`src/rtl/ifu_pkg.sv`:
```
// ifu_pkg - shared definitions for the instruction fetch unit.
// Holds the project-wide fetch defines (RESET_PC, NOP encoding and the
// instruction/address widths) plus the FIFO entry type. This file must be
// compiled before the other ifu files.
// Optional feature of the fetch unit: IFU_MISALIGN_TRAP_EN (see ifu.sv).
`ifndef IFU_DEFINES_DONE
`define IFU_DEFINES_DONE
`define INST_WIDTH      32
`define INST_ADDR_WIDTH 32
`define RESET_PC        32'h0000_0000
`define INST_NOP        32'h0000_0013
`endif

package ifu_pkg;

  localparam int INST_W     = `INST_WIDTH;
  localparam int ADDR_W     = `INST_ADDR_WIDTH;
  localparam int ENTRY_W    = ADDR_W + INST_W;
  localparam int FIFO_DEPTH = 2;

  localparam logic [ADDR_W-1:0] RESET_PC = `RESET_PC;
  localparam logic [INST_W-1:0] NOP_INST = `INST_NOP;

  // One buffered instruction together with the address it was fetched from.
  typedef struct packed {
    logic [ADDR_W-1:0] addr;
    logic [INST_W-1:0] inst;
  } fetch_entry_t;

  // Clears the two byte-offset bits of a redirect target.
  function automatic logic [ADDR_W-1:0] word_align(input logic [ADDR_W-1:0] a);
    return {a[ADDR_W-1:2], 2'b00};
  endfunction

endpackage

```
`src/rtl/ifu_fifo.sv`:
```
// ifu_fifo - small register-based FIFO used as the fetch buffer.
// Push data becomes visible on head one cycle after the push edge; there is
// no bypass from push_data to head. flush empties the FIFO and overrides a
// coincident push or pop.
module ifu_fifo #(
  parameter int WIDTH = 64,
  parameter int DEPTH = 2
) (
  input  logic                         clk,
  input  logic                         rst,
  input  logic                         push,
  input  logic [WIDTH-1:0]             push_data,
  input  logic                         pop,
  input  logic                         flush,
  output logic [WIDTH-1:0]             head,
  output logic [$clog2(DEPTH+1)-1:0]   count,
  output logic                         full,
  output logic                         empty
);

  localparam int PTR_W = (DEPTH > 1) ? $clog2(DEPTH) : 1;
  localparam int CNT_W = $clog2(DEPTH + 1);

  logic [WIDTH-1:0] mem [DEPTH];
  logic [PTR_W-1:0] wr_ptr_reg;
  logic [PTR_W-1:0] rd_ptr_reg;
  logic [CNT_W-1:0] count_reg;
  logic             do_push;
  logic             do_pop;

  // Pointers wrap explicitly so a non-power-of-two depth also works.
  function automatic logic [PTR_W-1:0] ptr_inc(input logic [PTR_W-1:0] p);
    return (p == PTR_W'(DEPTH - 1)) ? '0 : p + PTR_W'(1);
  endfunction

  assign full    = (count_reg == CNT_W'(DEPTH));
  assign empty   = (count_reg == '0);
  assign do_push = push && !full && !flush;
  assign do_pop  = pop && !empty && !flush;
  assign head    = mem[rd_ptr_reg];
  assign count   = count_reg;

  // Storage write; entries need no reset because head is qualified by count.
  always_ff @(posedge clk) begin
    if (do_push) begin
      mem[wr_ptr_reg] <= push_data;
    end
  end

  // Pointer and occupancy bookkeeping; flush wins over push/pop.
  always_ff @(posedge clk or negedge rst) begin
    if (!rst) begin
      wr_ptr_reg <= '0;
      rd_ptr_reg <= '0;
      count_reg  <= '0;
    end else if (flush) begin
      wr_ptr_reg <= '0;
      rd_ptr_reg <= '0;
      count_reg  <= '0;
    end else begin
      if (do_push) begin
        wr_ptr_reg <= ptr_inc(wr_ptr_reg);
      end
      if (do_pop) begin
        rd_ptr_reg <= ptr_inc(rd_ptr_reg);
      end
      case ({do_push, do_pop})
        2'b10:   count_reg <= count_reg + CNT_W'(1);
        2'b01:   count_reg <= count_reg - CNT_W'(1);
        default: count_reg <= count_reg;
      endcase
    end
  end

endmodule

```
`src/rtl/ifu.sv`:
```
// ifu - instruction fetch unit.
// Issues sequential word fetches from a PC register, keeps at most two
// instructions in flight or buffered, discards responses made stale by a
// redirect and hands instructions to decode through a two-entry FIFO.
// Optional feature: define IFU_MISALIGN_TRAP_EN to pulse misalign_o for one
// cycle after a redirect whose target has nonzero low bits; otherwise those
// bits are silently cleared and misalign_o stays 0.
module ifu
  import ifu_pkg::*;
(
  input  logic              clk,
  input  logic              rst,
  input  logic              jump_en_i,
  input  logic [ADDR_W-1:0] jump_addr_i,
  input  logic              hold_i,
  output logic              rom_req_o,
  output logic [ADDR_W-1:0] rom_addr_o,
  input  logic              rom_gnt_i,
  input  logic              rom_rvalid_i,
  input  logic [INST_W-1:0] rom_rdata_i,
  output logic [INST_W-1:0] inst_o,
  output logic [ADDR_W-1:0] inst_addr_o,
  output logic              inst_valid_o,
  output logic              misalign_o
);

  logic [ADDR_W-1:0]  pc_reg;
  logic [ADDR_W-1:0]  pc_next;
  logic [1:0]         outstanding_reg;
  logic [1:0]         outstanding_next;
  logic [1:0]         discard_reg;
  logic [1:0]         discard_next;
  logic               misalign_reg;

  logic [1:0]         fifo_count;
  logic               fifo_full;
  logic               fifo_empty;
  logic [ENTRY_W-1:0] fifo_head_raw;
  fetch_entry_t       fifo_head;
  fetch_entry_t       fifo_push_entry;

  logic [2:0]         in_use;
  logic               has_credit;
  logic               grant;
  logic               resp_live;
  logic               resp_stale;
  logic               push;
  logic               pop;
  logic [1:0]         live_count;
  logic [ADDR_W-1:0]  resp_addr;
  logic [ADDR_W-1:0]  jump_target;

  // Credit: buffered plus in-flight instructions may not exceed the FIFO depth,
  // so a response always finds room. Requests are also masked during reset.
  assign in_use     = {1'b0, fifo_count} + {1'b0, outstanding_reg};
  assign has_credit = (in_use < 3'(FIFO_DEPTH));
  assign rom_req_o  = rst && has_credit && !jump_en_i;
  assign rom_addr_o = pc_reg;
  assign grant      = rom_req_o && rom_gnt_i;

  // A response with nothing outstanding is a leftover from before reset and
  // is ignored; responses still covered by the discard count are stale.
  assign resp_live  = rom_rvalid_i && (outstanding_reg != 2'd0);
  assign resp_stale = resp_live && (discard_reg != 2'd0);

  // Responses are in order and addresses are sequential, so the oldest live
  // request was issued live_count words before the current PC.
  assign live_count = outstanding_reg - discard_reg;
  assign resp_addr  = pc_reg - ADDR_W'({live_count, 2'b00});

  assign jump_target = word_align(jump_addr_i);

  // A redirect wins over a response push and over a pop.
  assign push = resp_live && !resp_stale && !jump_en_i && !fifo_full;
  assign pop  = !fifo_empty && !hold_i && !jump_en_i;

  assign fifo_push_entry = '{addr: resp_addr, inst: rom_rdata_i};
  assign fifo_head       = fifo_head_raw;

  ifu_fifo #(
    .WIDTH (ENTRY_W),
    .DEPTH (FIFO_DEPTH)
  ) u_fifo (
    .clk       (clk),
    .rst       (rst),
    .push      (push),
    .push_data (fifo_push_entry),
    .pop       (pop),
    .flush     (jump_en_i),
    .head      (fifo_head_raw),
    .count     (fifo_count),
    .full      (fifo_full),
    .empty     (fifo_empty)
  );

  // Decode sees the FIFO head, or a NOP at the current PC when nothing is buffered.
  assign inst_valid_o = !fifo_empty;
  assign inst_o       = fifo_empty ? NOP_INST : fifo_head.inst;
  assign inst_addr_o  = fifo_empty ? pc_reg : fifo_head.addr;
  assign misalign_o   = misalign_reg;

  // Next-state for PC, outstanding and discard counters.
  always_comb begin
    pc_next          = pc_reg;
    outstanding_next = outstanding_reg;
    discard_next     = discard_reg;
    if (grant && !resp_live) begin
      outstanding_next = outstanding_reg + 2'd1;
    end else if (!grant && resp_live) begin
      outstanding_next = outstanding_reg - 2'd1;
    end
    if (jump_en_i) begin
      // Everything still in flight after this edge belongs to the old path.
      pc_next      = jump_target;
      discard_next = outstanding_next;
    end else begin
      if (grant) begin
        pc_next = pc_reg + ADDR_W'(4);
      end
      if (resp_stale) begin
        discard_next = discard_reg - 2'd1;
      end
    end
  end

  // Fetch state registers.
  always_ff @(posedge clk or negedge rst) begin
    if (!rst) begin
      pc_reg          <= RESET_PC;
      outstanding_reg <= 2'd0;
      discard_reg     <= 2'd0;
    end else begin
      pc_reg          <= pc_next;
      outstanding_reg <= outstanding_next;
      discard_reg     <= discard_next;
    end
  end

`ifdef IFU_MISALIGN_TRAP_EN
  // One-cycle flag following a redirect to a non-word-aligned target.
  always_ff @(posedge clk or negedge rst) begin
    if (!rst) begin
      misalign_reg <= 1'b0;
    end else begin
      misalign_reg <= jump_en_i && (jump_addr_i[1:0] != 2'b00);
    end
  end
`else
  logic unused_jump_low;
  assign unused_jump_low = ^jump_addr_i[1:0];
  assign misalign_reg    = 1'b0;
`endif

endmodule

```
`config.mk`:
```
export PLATFORM = ihp-sg13g2
export DESIGN_NAME = ifu
export DESIGN_NICKNAME = d
export VERILOG_FILES = /design/src/rtl/ifu_pkg.sv /design/src/rtl/ifu_fifo.sv /design/src/rtl/ifu.sv
export SDC_FILE = /design/constraint.sdc
export NUM_CORES = 1
export LEC_CHECK = 0
export BUFFER_PORTS_ARGS = -buffer_cell sg13g2_buf_1
export CORE_UTILIZATION = 55
export DETAILED_ROUTE_END_ITERATION = 8
export PLACE_DENSITY = 0.8
export SYNTH_ARGS = -nofsm -noshare
export SYNTH_HDL_FRONTEND = slang
export SYNTH_HIERARCHICAL = 1
export SYNTH_SLANG_ARGS = --single-unit
```
`constraint.sdc`:
```
create_clock -name clk -period 3.2 [get_ports clk]
set_input_delay 0.48 -clock clk [delete_from_list [all_inputs] [get_ports clk]]
set_output_delay 0.48 -clock clk [all_outputs]
set_load 0.01 [all_outputs]
```
After elaboration in Yosys (flattened, before gate mapping) --
Memory sizes are Yosys's and may differ from the RTL's. Cells that the tools add are included.
Cells by class: add/sub/neg operators 11, multipliers 0, div/mod/pow operators 0, magnitude comparators 1, eq/ne operators 3, shift operators 0, muxes and demuxes 18, bitwise logic cells 0, reduce and logical (&&, ||, !) cells 31
Operator list (number):
- 32-bit two-way mux | 4
- 32-bit by 3-bit adder with 32-bit output (second input constant) | 1
- 32-bit by 4-bit subtractor with 32-bit output | 1
- 1-bit logical AND | 16
- 2-bit nonzero test | 6
- 2-bit two-way mux | 5
- 1-bit two-way mux | 8
- 1-bit zero test | 7
- 2-bit by 1-bit subtractor with 2-bit output (second input constant) | 3
- 2-bit by 1-bit adder with 2-bit output (second input constant) | 2
- 2-bit == test (second input constant) | 2
- 2-bit one-hot mux with 2 select lines | 1
- 2-bit by 2-bit adder with 3-bit output | 1
- 3-bit by 2-bit < comparator with 1-bit output (second input constant) | 1
- 3-bit nonzero test | 1
- 1-bit adder (second input constant) | 2
- 2-bit by 1-bit == test with 1-bit output (second input constant) | 1
- 2-bit zero test | 1
- 2-bit subtractor | 1
Storage, ports and cells: register bits after elaboration 40, latch bits 0, memory bits (writable) 128, ROM bits 0, input bits 70, logic and storage cells 71, memories kept 1
Memory list:
- u_fifo.mem | words 2, width 64, rd ports 1, clocked after Yosys merged registers in 0, wr ports 1, RTL line ifu_fifo.sv:24 | logic [WIDTH-1:0] mem [DEPTH];

Logic depth before layout (Yosys ltp) --
Gate-level depths: netlist of run 1.
word-level depth 12, mapped depth 10

Cells and area by module --
The synthesis of run 1 kept the hierarchy.
By module, submodules not included:
- ifu_fifo | instances 1, cells each 373, area each 10891.8 um2, sequential area each 6466.5 um2
- ifu | instances 1, cells each 446, area each 6005.2 um2, sequential area each 1665.6 um2

Worst setup path before layout of run 1 --
Ideal clock, no wire load.
path type in2reg, start input jump_en_i, end memory u_fifo.mem[0][42], setup time 0.122 ns, arrival time 1.760 ns, required time 3.078 ns, setup slack 1.318 ns, cell stages on the path 10, path buffers 6, cells stage by stage buf_1 buf_1 buf_1 nor4_1 buf_2 inv_1 nor4_2 buf_8 buf_16 mux2_1
On the way: cells in the longest elaborated chain, start to end 7
RTL lines:
- start: declaration | RTL line ifu.sv:13 | input logic jump_en_i,
- 1-bit zero test | RTL line ifu.sv:74 | assign push = resp_live && !resp_stale && !jump_en_i && !fifo_full;
- 1-bit logical AND (2 in a row) | RTL line ifu.sv:74
- named net push | RTL line ifu.sv:47 | logic push;
- 1-bit logical AND (2 in a row) | RTL line ifu_fifo.sv:38 | assign do_push = push && !full && !flush;
- 1-bit two-way mux | RTL line ifu_fifo.sv:45 | if (do_push) begin
- 1-bit two-way mux (implied by the code) | RTL line ifu_fifo.sv:46 | mem[wr_ptr_reg] <= push_data;
- end: declaration | RTL line ifu_fifo.sv:24
The timed path passes the listed nets, and every way through them passes these cells.

Worst setup path in the final report of run 1 --
start register u_fifo.count_reg[0], in the netlist u_fifo/count[0], end output inst_addr_o[4]
On the way: cells in the longest elaborated chain, start to end 2
RTL lines:
- start: declaration | RTL line ifu_fifo.sv:27 | logic [CNT_W-1:0] count_reg;
- start signal: assignment | RTL line ifu_fifo.sv:68 | 2'b10: count_reg <= count_reg + CNT_W'(1);
- start signal: assignment | RTL line ifu_fifo.sv:69 | 2'b01: count_reg <= count_reg - CNT_W'(1);
- start signal: assignment | RTL line ifu_fifo.sv:70 | default: count_reg <= count_reg;
- 2-bit zero test | RTL line ifu_fifo.sv:37 | assign empty = (count_reg == '0);
- named net fifo_empty | RTL line ifu.sv:37 | logic fifo_empty;
- 32-bit two-way mux | RTL line ifu.sv:99 | assign inst_addr_o = fifo_empty ? pc_reg : fifo_head.addr;
- end: declaration | RTL line ifu.sv:22 | output logic [ADDR_W-1:0] inst_addr_o,
The timed path passes the listed nets, and every way through them passes these cells.

==> flow_summary_export.csv, run 1 <==
group,metric,value,unit
run_status,violations,"fanout limit",
worst_setup_path,cp_num_buf_inv,3,
die,io_pins,169,
worst_setup_path,crit_family,"buffers and inverters",
worst_setup_path,reg2reg_depth,9,
finish,fin_cells,1165,
detailed_routing,first_iter_violations,344,
global_route,antenna_found_initial,0,
clocking,clock_latency,0.37,ns
sta,fmax,428.8,MHz
clocking,cts_hold_buf,0,
worst_setup_path,ff2ff_setup_slack,0.96,ns
die,n_tap_cell,0,
synthesis,yosysWarnings,4,
detailed_routing,drtAntennaViolNets,0,
sta,clock_skew,0.006372,ns
clocking,cts.htree.levels,5,
clocking,cts.sinks,166,
finish,drive_above_1_share,0.05837,
clocking,clockBufferDepth,3,
detailed_routing,wire_per_inst,26.21,um
finish,diodes,0,
worst_setup_path,worst_path_max_delay_cell,"nor2_1",
synthesis,synthFlopType,"dfrbpq_1",
die,die_h,210.3,um
hold_path,hold_class,"primary input to register",
synthesis,syn_area,0.01690,mm2
die,core_area,0.03038,mm2
sta,maxSlewViolCount,0,
worst_setup_path,r2r-end,"u_fifo/mem[0][12]",
job,cap_violations,0,
synthesis,synth_cell_types,38,
detailed_routing,drc,0,
sta,finalSetupViolCount,0,
global_route,grt-ovfl-total,0,
placement,postPlaceCellArea,0.01836,mm2
global_route,grt_pass1_wl,48200,um
sta,finalWorstSetupSlack,0.8681,ns
clocking,postCtsSetupBuffers,0,
worst_setup_path,crit_type,"register to output port",
synthesis,syn_inst,819,
sta,drv_fanout,1,
finish,final_core_util,0.6550,
synthesis,yosysSeqAreaShare,0.4813,
power_and_ir_drop,net-switching-power,0.001532,W
placement,io_buffers,163,
sta,max_slew_margin,0.7700,
die,rows,46,
sta,layout_worst_path_cycle_share,0.7287,
worst_setup_path,worst_setup_path_start_kind,"register",
detailed_routing,wirelength,30530,um
hold_path,hold_depth,3,
detailed_routing,drtPass1Iterations,5,
power_and_ir_drop,combPwrFrac,0.190,
placement,pre_cts_ws,0.7123,ns
power_and_ir_drop,p_per_area,383.8,mW/mm2
finish,final_area,0.01990,mm2
finish,top_register,"u_fifo/mem",
detailed_routing,vias,6573,
clocking,clk_pin_slew,0.03,ns
die,dieArea,0.04422,mm2
worst_setup_path,worst_path_most_repeated_cell,"buf_1",
finish,nets,1231,
die,start_util,0.5562,
die,die_w,210.3,um
global_route,track_usage,0.09345,
worst_setup_path,critPathCaptureType,"output port",
sta,post-route-min-period,2.332,ns
worst_setup_path,crit_chain,"nor2_1, buf_1, buf_1, mux2_1, buf_1",
power_and_ir_drop,internal_power,0.006103,W
sta,hold_violations,0,
synthesis,synth_seq_cells,166,
power_and_ir_drop,seqPwrFrac,0.529,
clocking,cts_tree,"done",
placement,routabilityCongestion,0.5300,
global_route,grt_pass1_vias,7093,
sta,tns,0,ns
worst_setup_path,critPathRequiredTime,2.72,ns
run_status,status,"complete, but fails checks",
finish,largest_reg_flops,128,
power_and_ir_drop,peakVddDrop,0.006541,V
synthesis,syn_area_per_cell,20.63,um2
power_and_ir_drop,p_sw_frac,0.2007,
placement,place_inst,1110,
placement,place_hpwl,23640,um
worst_setup_path,path_max_fanout,8,
worst_setup_path,regToRegStartpoint,"outstanding_reg[0]",
power_and_ir_drop,p_leak,784.4,nW
global_route,grt_max_degree,17,
detailed_routing,viasPerCell,5.642,
worst_setup_path,cpPeakStageDelay,0.46,ns
finish,area_delta_synth_final,17.76,%
sta,rsz0062_at_grt,"no",
clocking,cts_made_buffers,49,
clocking,ctsResizeCount,0,
hold_path,hp-start,"jump_addr_i[11]",
sta,tightest_slew,0.5768,ns
power_and_ir_drop,pwr-share-clk,0.282,
hold_path,whs_endpoint,"rom_addr_o[11]",
clocking,root_buffer,"buf_8",
worst_setup_path,cp.arrival,1.85,ns
## through the flow
step | total power (W) | hold slack [ns]
4_1_cts | 0.007684 | 0.2504
3_3_place_gp | 0.005457 | 0.3082
6_report | 0.007636 | 0.2766
2_1_floorplan | 0.005163 | 0.2986
3_5_place_dp | 0.005512 | 0.3102
5_1_grt | 0.007957 | 0.2466
## kinds of logic after synthesis
group | after synthesis | synth area share
AO/OA/AOI/OAI | 67 | 0.03809
XOR/XNOR | 47 | 0.04037
buffers and inverters | 99 | 0.08011
flip-flops | 166 | 0.4813
multiplexers | 224 | 0.2407
other | 2 | 0.0008590
AND/OR/NAND/NOR | 214 | 0.1185
## worst max-delay path by stage
stage	end	depth (start not counted)	start
3_5_place_dp	u_fifo/mem[0][12]	10	rom_rvalid_i
4_1_cts	inst_addr_o[7]	5	u_fifo/count[0]
2_1_floorplan	u_fifo/mem[0][42]	10	jump_en_i
3_3_place_gp	u_fifo/mem[0][7]	10	rom_rvalid_i
6_report	inst_addr_o[4]	5	u_fifo/count[0]
5_1_grt	inst_o[31]	6	u_fifo/count[0]
## layer usage
metal	vias to the layer above	track usage	wire (um)
Metal3	116	0.1468	13610
Metal1	3519	-	-
Metal4	0	0.001305	646
Metal2	2938	0.2355	16280
Metal5	-	0	0
## cell usage in the layout (no fill, tap or decap), drive strengths merged
master | netlist | layout
o21ai | 29 | 29
a21oi | 22 | 22
inv | 19 | 25
nand2 | 39 | 39
and3 | 3 | 3
nor3 | 11 | 11
a221oi | 1 | 1
a21o | 2 | 2
or4 | 4 | 4
tiehi | 1 | 128
a22oi | 13 | 13
mux2 | 224 | 224
nor4 | 14 | 14
xnor2 | 27 | 27
buf | 80 | 287
nand3b | 5 | 5
nand4 | 16 | 16
and4 | 1 | 1
nand2b | 14 | 14
tielo | 1 | 7
and2 | 12 | 12
nor2b | 41 | 41
or2 | 13 | 13
nor2 | 25 | 25
dfrbpq | 166 | 166
xor2 | 20 | 20
or3 | 2 | 2
nand3 | 14 | 14
## worst reg2reg max path: cells and delay by family (launching register included)
family | cells | stage delay [ns]
and+or+nand+nor | 3 | 0.75
muxes | 1 | 0.19
buffers and inverters | 4 | 0.74
DFF | 1 | 0.27
AOI/OAI and AO/OA | 1 | 0.17
## synth_stat cells, types with 5 or more instances
| library cell | count | area [um2] |
|---|---|---|
| xnor2_1 | 27 | 391.9 |
| buf_4 | 9 | 130.6 |
| nand3b_1 | 5 | 63.50 |
| inv_1 | 18 | 97.98 |
| mux2_1 | 222 | 4028 |
| buf_8 | 5 | 117.9 |
| xor2_1 | 20 | 290.3 |
| buf_1 | 39 | 283.0 |
| or2_1 | 13 | 117.9 |
| a22oi_1 | 13 | 141.0 |
| nor4_1 | 12 | 130.6 |
| nor2_1 | 24 | 174.2 |
| nand4_1 | 16 | 174.2 |
| nand2b_1 | 13 | 117.9 |
| a21oi_1 | 22 | 199.6 |
| nand3_1 | 14 | 127.0 |
| dfrbpq_1 | 166 | 8132 |
| nand2_1 | 39 | 283.0 |
| o21ai_1 | 29 | 263.1 |
| nor3_1 | 7 | 63.50 |
| buf_2 | 14 | 127.0 |
| nor2b_1 | 41 | 372.0 |
| buf_16 | 13 | 589.7 |
| and2_1 | 12 | 108.9 |
## power by group through the flow
stage,Sequential [W],Clock (W),Combinational [W]
floorplan,0.00395,0,0.00121
global placement,0.00404,0,0.00142
detailed placement,0.00407,0,0.00145
CTS,0.00404,0.00218,0.00146
global route,0.00409,0.00227,0.00159
finish,0.00404,0.00215,0.00145
## layout make-up
class	count	area [um2]
fill	1441	10480
clock inverter	6	32.66
multi-input combinational	552	7397
tie	135	979.8
inverter	19	105.2
timing repair buffer	238	1747
sequential	166	8132
clock buffer	49	1504
No activity file was read; power rests on OpenSTA's default activity.
==> inputs of run 2 (changes only) <==
- CORE_UTILIZATION: 55 -> 52
- clock period: 3.2 -> 2 ns (I/O delays scaled with it)
==> run 2 against run 1 <==
  * The flow still finishes with violations (fanout limit)
  * Clock skew shrank 0.00064 ns
  * Worst hold slack worse by 0.18 ns
  * Final area is 0.58% higher
  * Highest routed layer unchanged
==> flow_summary_export.csv, run 2 (same netlist as run 1, synthesis figures left out) <==
group,metric,value,unit
run_status,status,"complete, but fails checks",
run_status,violations,"fanout limit",
global_route,grt_pass1_wl,48550,um
finish,ff_latch_area,0.008132,mm2
sta,max_slew_margin,0.8505,
sta,fmax,546.5,MHz
worst_setup_path,r2r-end,"u_fifo/mem[1][52]",
global_route,track_usage,0.09034,
clocking,cts.htree.levels,5,
detailed_routing,wire_per_inst,26.53,um
worst_setup_path,critPathRequiredTime,1.70,ns
die,rows,47,
global_route,grt_max_degree,17,
sta,tightest_slew,0.3748,ns
worst_setup_path,worst_setup_path_start_kind,"register",
detailed_routing,drtAntennaViolNets,0,
finish,area_delta_synth_final,18.45,%
clocking,cts_hold_buf,0,
power_and_ir_drop,p_sw_frac,0.2034,
sta,finalSetupViolCount,0,
worst_setup_path,regToRegStartpoint,"outstanding_reg[0]",
finish,nets,1244,
clocking,root_buffer,"buf_8",
worst_setup_path,critPathCaptureType,"output port",
finish,nFillCells,1589,
placement,place_hpwl,24300,um
die,die_h,215.3,um
placement,routabilityCongestion,0.5434,
detailed_routing,viasPerCell,5.722,
detailed_routing,drtPass1Iterations,5,
clocking,clockBufferDepth,3,
finish,multiInputGateArea,0.007401,mm2
die,core_area,0.03198,mm2
global_route,grt-ovfl-total,0,
die,n_tap_cell,0,
finish,final_core_util,0.6259,
power_and_ir_drop,p_leak,875.8,nW
power_and_ir_drop,p_per_area,613.1,mW/mm2
die,io_pins,169,
hold_path,whs_endpoint,"rom_addr_o[9]",
die,dieArea,0.04634,mm2
power_and_ir_drop,net-switching-power,0.002496,W
sta,hold_slack,0.09374,ns
finish,top_register,"u_fifo/mem",
placement,io_buffers,163,
detailed_routing,drc,0,
hold_path,hold_depth,3,
sta,hold_violations,0,
clocking,clk_pin_slew,0.03,ns
power_and_ir_drop,pwr-share-clk,0.283,
sta,post-route-min-period,1.830,ns
power_and_ir_drop,totalPowerFinal,0.01227,W
power_and_ir_drop,internal_power,0.009773,W
power_and_ir_drop,combPwrFrac,0.191,
placement,place_inst,1123,
detailed_routing,vias,6740,
hold_path,hp-start,"jump_addr_i[9]",
finish,layout_common_cells,"buf_1, mux2_1, dfrbpq_1, tiehi, nor2b_1",
global_route,grt_pass1_vias,7156,
detailed_routing,first_iter_violations,404,
clocking,cts_made_buffers,49,
finish,drive_above_1_share,0.06282,
power_and_ir_drop,seqPwrFrac,0.527,
clocking,clock_latency,0.37,ns
worst_setup_path,cp.arrival,1.53,ns
die,die_w,215.3,um
die,start_util,0.5284,
worst_setup_path,crit_type,"register to output port",
sta,clock_skew,0.005737,ns
hold_path,hold_class,"primary input to register",
worst_setup_path,path_max_fanout,8,
sta,rsz0062_at_grt,"no",
finish,largest_reg_flops,128,
sta,tns,0,ns
worst_setup_path,ff2ff_setup_slack,0.19,ns
finish,fin_cells,1178,
global_route,antenna_found_initial,0,
detailed_routing,wirelength,31250,um
sta,drv_fanout,1,
sta,maxSlewViolCount,0,
clocking,cts.sinks,166,
power_and_ir_drop,peakVddDrop,0.004933,V
job,cap_violations,0,
sta,layout_worst_path_cycle_share,0.9149,
worst_setup_path,reg2reg_depth,8,
clocking,cts_tree,"done",
finish,diodes,0,
finish,final_common_cell,"buf_1",
==> run 2: final cells by class <==
cell class / instances / area share
multi-input cells: 552 / 0.3698
clock buffers: 49 / 0.07515
repair buffers: 251 / 0.09292
tie cells: 135 / 0.04895
inverters: 19 / 0.005258
clock inverters: 6 / 0.001632
flip-flops and latches: 166 / 0.4063
==> run 2: layer usage <==
layer	vias to the layer above	wire, um	global-route usage
Metal1	3548	-	-
Metal2	3066	15820	0.2176
Metal3	126	14620	0.1501
Metal5	-	0	0
Metal4	0	811	0
==> run 2: how the worst max path moves through the flow <==
stage / from / endpoint / slack (ns)
final: u_fifo/rd_ptr_reg / inst_addr_o[28] / 0.17
after global routing: outstanding_reg[0] / u_fifo/mem[1][52] / 0.01
after CTS: u_fifo/count[1] / inst_addr_o[13] / 0.05
after detailed placement: rom_rvalid_i / u_fifo/mem[1][63] / 0.11
after global placement: rom_rvalid_i / u_fifo/mem[1][62] / 0.19
after floorplan: jump_en_i / u_fifo/mem[0][42] / 0.30
==> run 2: power groups by stage <==
stage                     Sequential (W)  Combinational, W  Clock (W)
after detailed placement         0.00650           0.00233          0
after CTS                        0.00647           0.00235    0.00351
final                            0.00646           0.00234    0.00347
after global routing             0.00655           0.00257    0.00366
after floorplan                  0.00632           0.00194          0
after global placement           0.00646           0.00228          0
==> run 2: what timing repair did <==
item | in CTS | in global routing
endpoints found under the setup margin | 0 | 40
resized for setup | 0 | 2
setup buffers | 0 | 0
==> run 2: stage by stage <==
step	worst slack [ns]	cell area, um2
after floorplan	0.2983	17860
after global placement	0.1880	18470
after detailed placement	0.1102	18470
after CTS	0.04816	20010
after global routing	0.01421	20010
final	0.1702	20010
==> run 2: worst max-delay path, stage by stage (launching register included) <==
cell      delay, ns
dfrbpq_1       0.23
buf_1          0.22
buf_1          0.27
mux2_1         0.22
mux2_1         0.12
buf_1          0.09
==> inputs of run 3 (changes only) <==
- PLACE_DENSITY: 0.8 -> 0.79
==> run 3 against run 2 <==
  * The flow still finishes with violations (fanout limit)
  * Final area is 0.14% higher
  * Global-route usage is 0.45 points lower
  * Flip-flop and latch count is the same
  * Combinational power hardly changed
==> flow_summary_export.csv, run 3 (same netlist as run 1, synthesis figures left out) <==
group,metric,value,unit
finish,top_register,"u_fifo/mem",
sta,rsz0062_at_grt,"no",
global_route,grt_max_degree,17,
sta,post-route-min-period,1.811,ns
die,rows,47,
power_and_ir_drop,p_sw_frac,0.1981,
run_status,status,"complete, but fails checks",
detailed_routing,drt-metal2-wl,15200,um
placement,io_buffers,163,
global_route,grt_pass1_wl,46400,um
power_and_ir_drop,p_per_area,608.9,mW/mm2
sta,tns,0,ns
power_and_ir_drop,net-switching-power,0.002417,W
detailed_routing,wl_metal3,13880,um
placement,routabilityCongestion,0.5304,
global_route,grt-ovfl-total,0,
die,die_h,215.3,um
global_route,use_metal4,0,
power_and_ir_drop,combPwrFrac,0.191,
clocking,cts.htree.levels,5,
sta,drv_fanout,1,
sta,tightest_slew,0.3874,ns
detailed_routing,first_iter_violations,289,
sta,max_slew_margin,0.8455,
worst_setup_path,critPathCaptureType,"register",
global_route,track_usage,0.08583,
worst_setup_path,cp.arrival,2.06,ns
clocking,cts.sinks,166,
detailed_routing,drtPass1Iterations,4,
run_status,violations,"fanout limit",
finish,nets,1241,
detailed_routing,vias,6437,
detailed_routing,drc,0,
die,die_w,215.3,um
finish,drive_above_1_share,0.06723,
worst_setup_path,path_max_fanout,8,
die,dieArea,0.04634,mm2
clocking,clock_latency,0.37,ns
global_route,use_metal3,0.1442,
detailed_routing,wl_metal4,644,um
power_and_ir_drop,internal_power,0.009786,W
clocking,cts_tree,"done",
power_and_ir_drop,totalPowerFinal,0.01220,W
sta,hold_violations,0,
job,cap_violations,0,
clocking,cts_made_buffers,49,
sta,clock_skew,0.01254,ns
power_and_ir_drop,seqPwrFrac,0.528,
sta,layout_worst_path_cycle_share,0.9054,
finish,area_delta_synth_final,18.61,%
clocking,root_buffer,"buf_8",
hold_path,hold_class,"primary input to register",
clocking,clk_pin_slew,0.03,ns
worst_setup_path,worst_setup_path_start_kind,"register",
finish,largest_reg_flops,128,
placement,place_hpwl,23360,um
worst_setup_path,critPathRequiredTime,2.25,ns
global_route,top_usage_layer,"Metal2",
global_route,grt_pass1_vias,6984,
finish,diodes,0,
worst_setup_path,crit_type,"register to register",
die,io_pins,169,
finish,fin_cells,1175,
finish,layout_common_cells,"buf_1, mux2_1, dfrbpq_1, tiehi, nor2b_1",
detailed_routing,wirelength,29740,um
global_route,antenna_found_initial,0,
clocking,cts_hold_buf,0,
placement,pre_cts_ws,0.1521,ns
sta,finalWorstSetupSlack,0.1892,ns
detailed_routing,viasPerCell,5.478,
detailed_routing,drtAntennaViolNets,0,
placement,place_inst,1120,
global_route,grt_use_metal2,0.2048,
power_and_ir_drop,pwr-share-clk,0.281,
die,n_tap_cell,0,
clocking,clockBufferDepth,3,
die,start_util,0.5284,
die,core_area,0.03198,mm2
sta,maxSlewViolCount,0,
detailed_routing,wire_per_inst,25.31,um
sta,fmax,552.2,MHz
sta,finalSetupViolCount,0,
power_and_ir_drop,p_leak,866.8,nW
power_and_ir_drop,peakVddDrop,0.01326,V
finish,final_common_cell,"buf_1",
## run 3: power by group through the flow
stage | clock network, W | logic, W | registers, W
final | 0.00343 | 0.00233 | 0.00644
after global routing | 0.00365 | 0.00256 | 0.00654
after CTS | 0.00348 | 0.00236 | 0.00646
after detailed placement | 0 | 0.00233 | 0.00649
after global placement | 0 | 0.00229 | 0.00645
after floorplan | 0 | 0.00194 | 0.00632
## run 3: final timing paths
check	start	end	slack, ns	depth (start not counted)
worst max-delay path	outstanding_reg[0]	u_fifo/mem[1][8]	0.19	8
worst min-delay path	jump_addr_i[6]	rom_addr_o[6]	0.1	3
worst max register to register	outstanding_reg[0]	u_fifo/mem[1][8]	0.19	8
worst min register to register	u_fifo/mem[1][44]	u_fifo/mem[1][44]	0.31	1
max in group asynchronous	rst	rom_addr_o[24]	1.00	5
min in group asynchronous	rst	rom_addr_o[7]	0.27	2
## run 3: worst max-delay path, cell delays in order (launching register included)
cell,delay [ns]
dfrbpq_1,0.27
o21ai_1,0.17
nand2b_1,0.13
nor4_1,0.16
buf_1,0.18
nand4_1,0.23
buf_2,0.17
buf_1,0.21
mux2_1,0.18
## run 3: per-stage QoR
| stage | instance area, um2 | util | hold slack [ns] |
|---|---|---|---|
| after floorplan | 17860 | - | 0.2986 |
| after global placement | 18500 | 0.5786 | 0.3076 |
| after detailed placement | 18500 | 0.5786 | 0.3094 |
| after CTS | 20040 | 0.6266 | 0.06841 |
| after global routing | 20040 | 0.6267 | 0.06158 |
| final | 20040 | 0.6267 | 0.09532 |
## run 3: repair_timing
action / CTS / global route
setup buffers: 0 / 0
resized for setup: 0 / 1
endpoints found under the hold margin: 0 / 0
setup endpoints to repair: 0 / 7
## run 3: final cells by class
class | count | area [um2]
fillers | 1622 | 11940
clock inverters | 6 | 32.66
tie cells | 135 | 979.8
repair buffers | 248 | 1887
flip-flops and latches | 166 | 8132
multi-input cells | 552 | 7401
clock buffers | 49 | 1504
inverters | 19 | 105.2
## run 3: routing by layer
layer   vias to the layer above  share of wire
Metal1                     3541              -
Metal2                     2821           0.51
Metal3                       72           0.47
Metal4                        3          0.022
Metal5                        -        0.00054
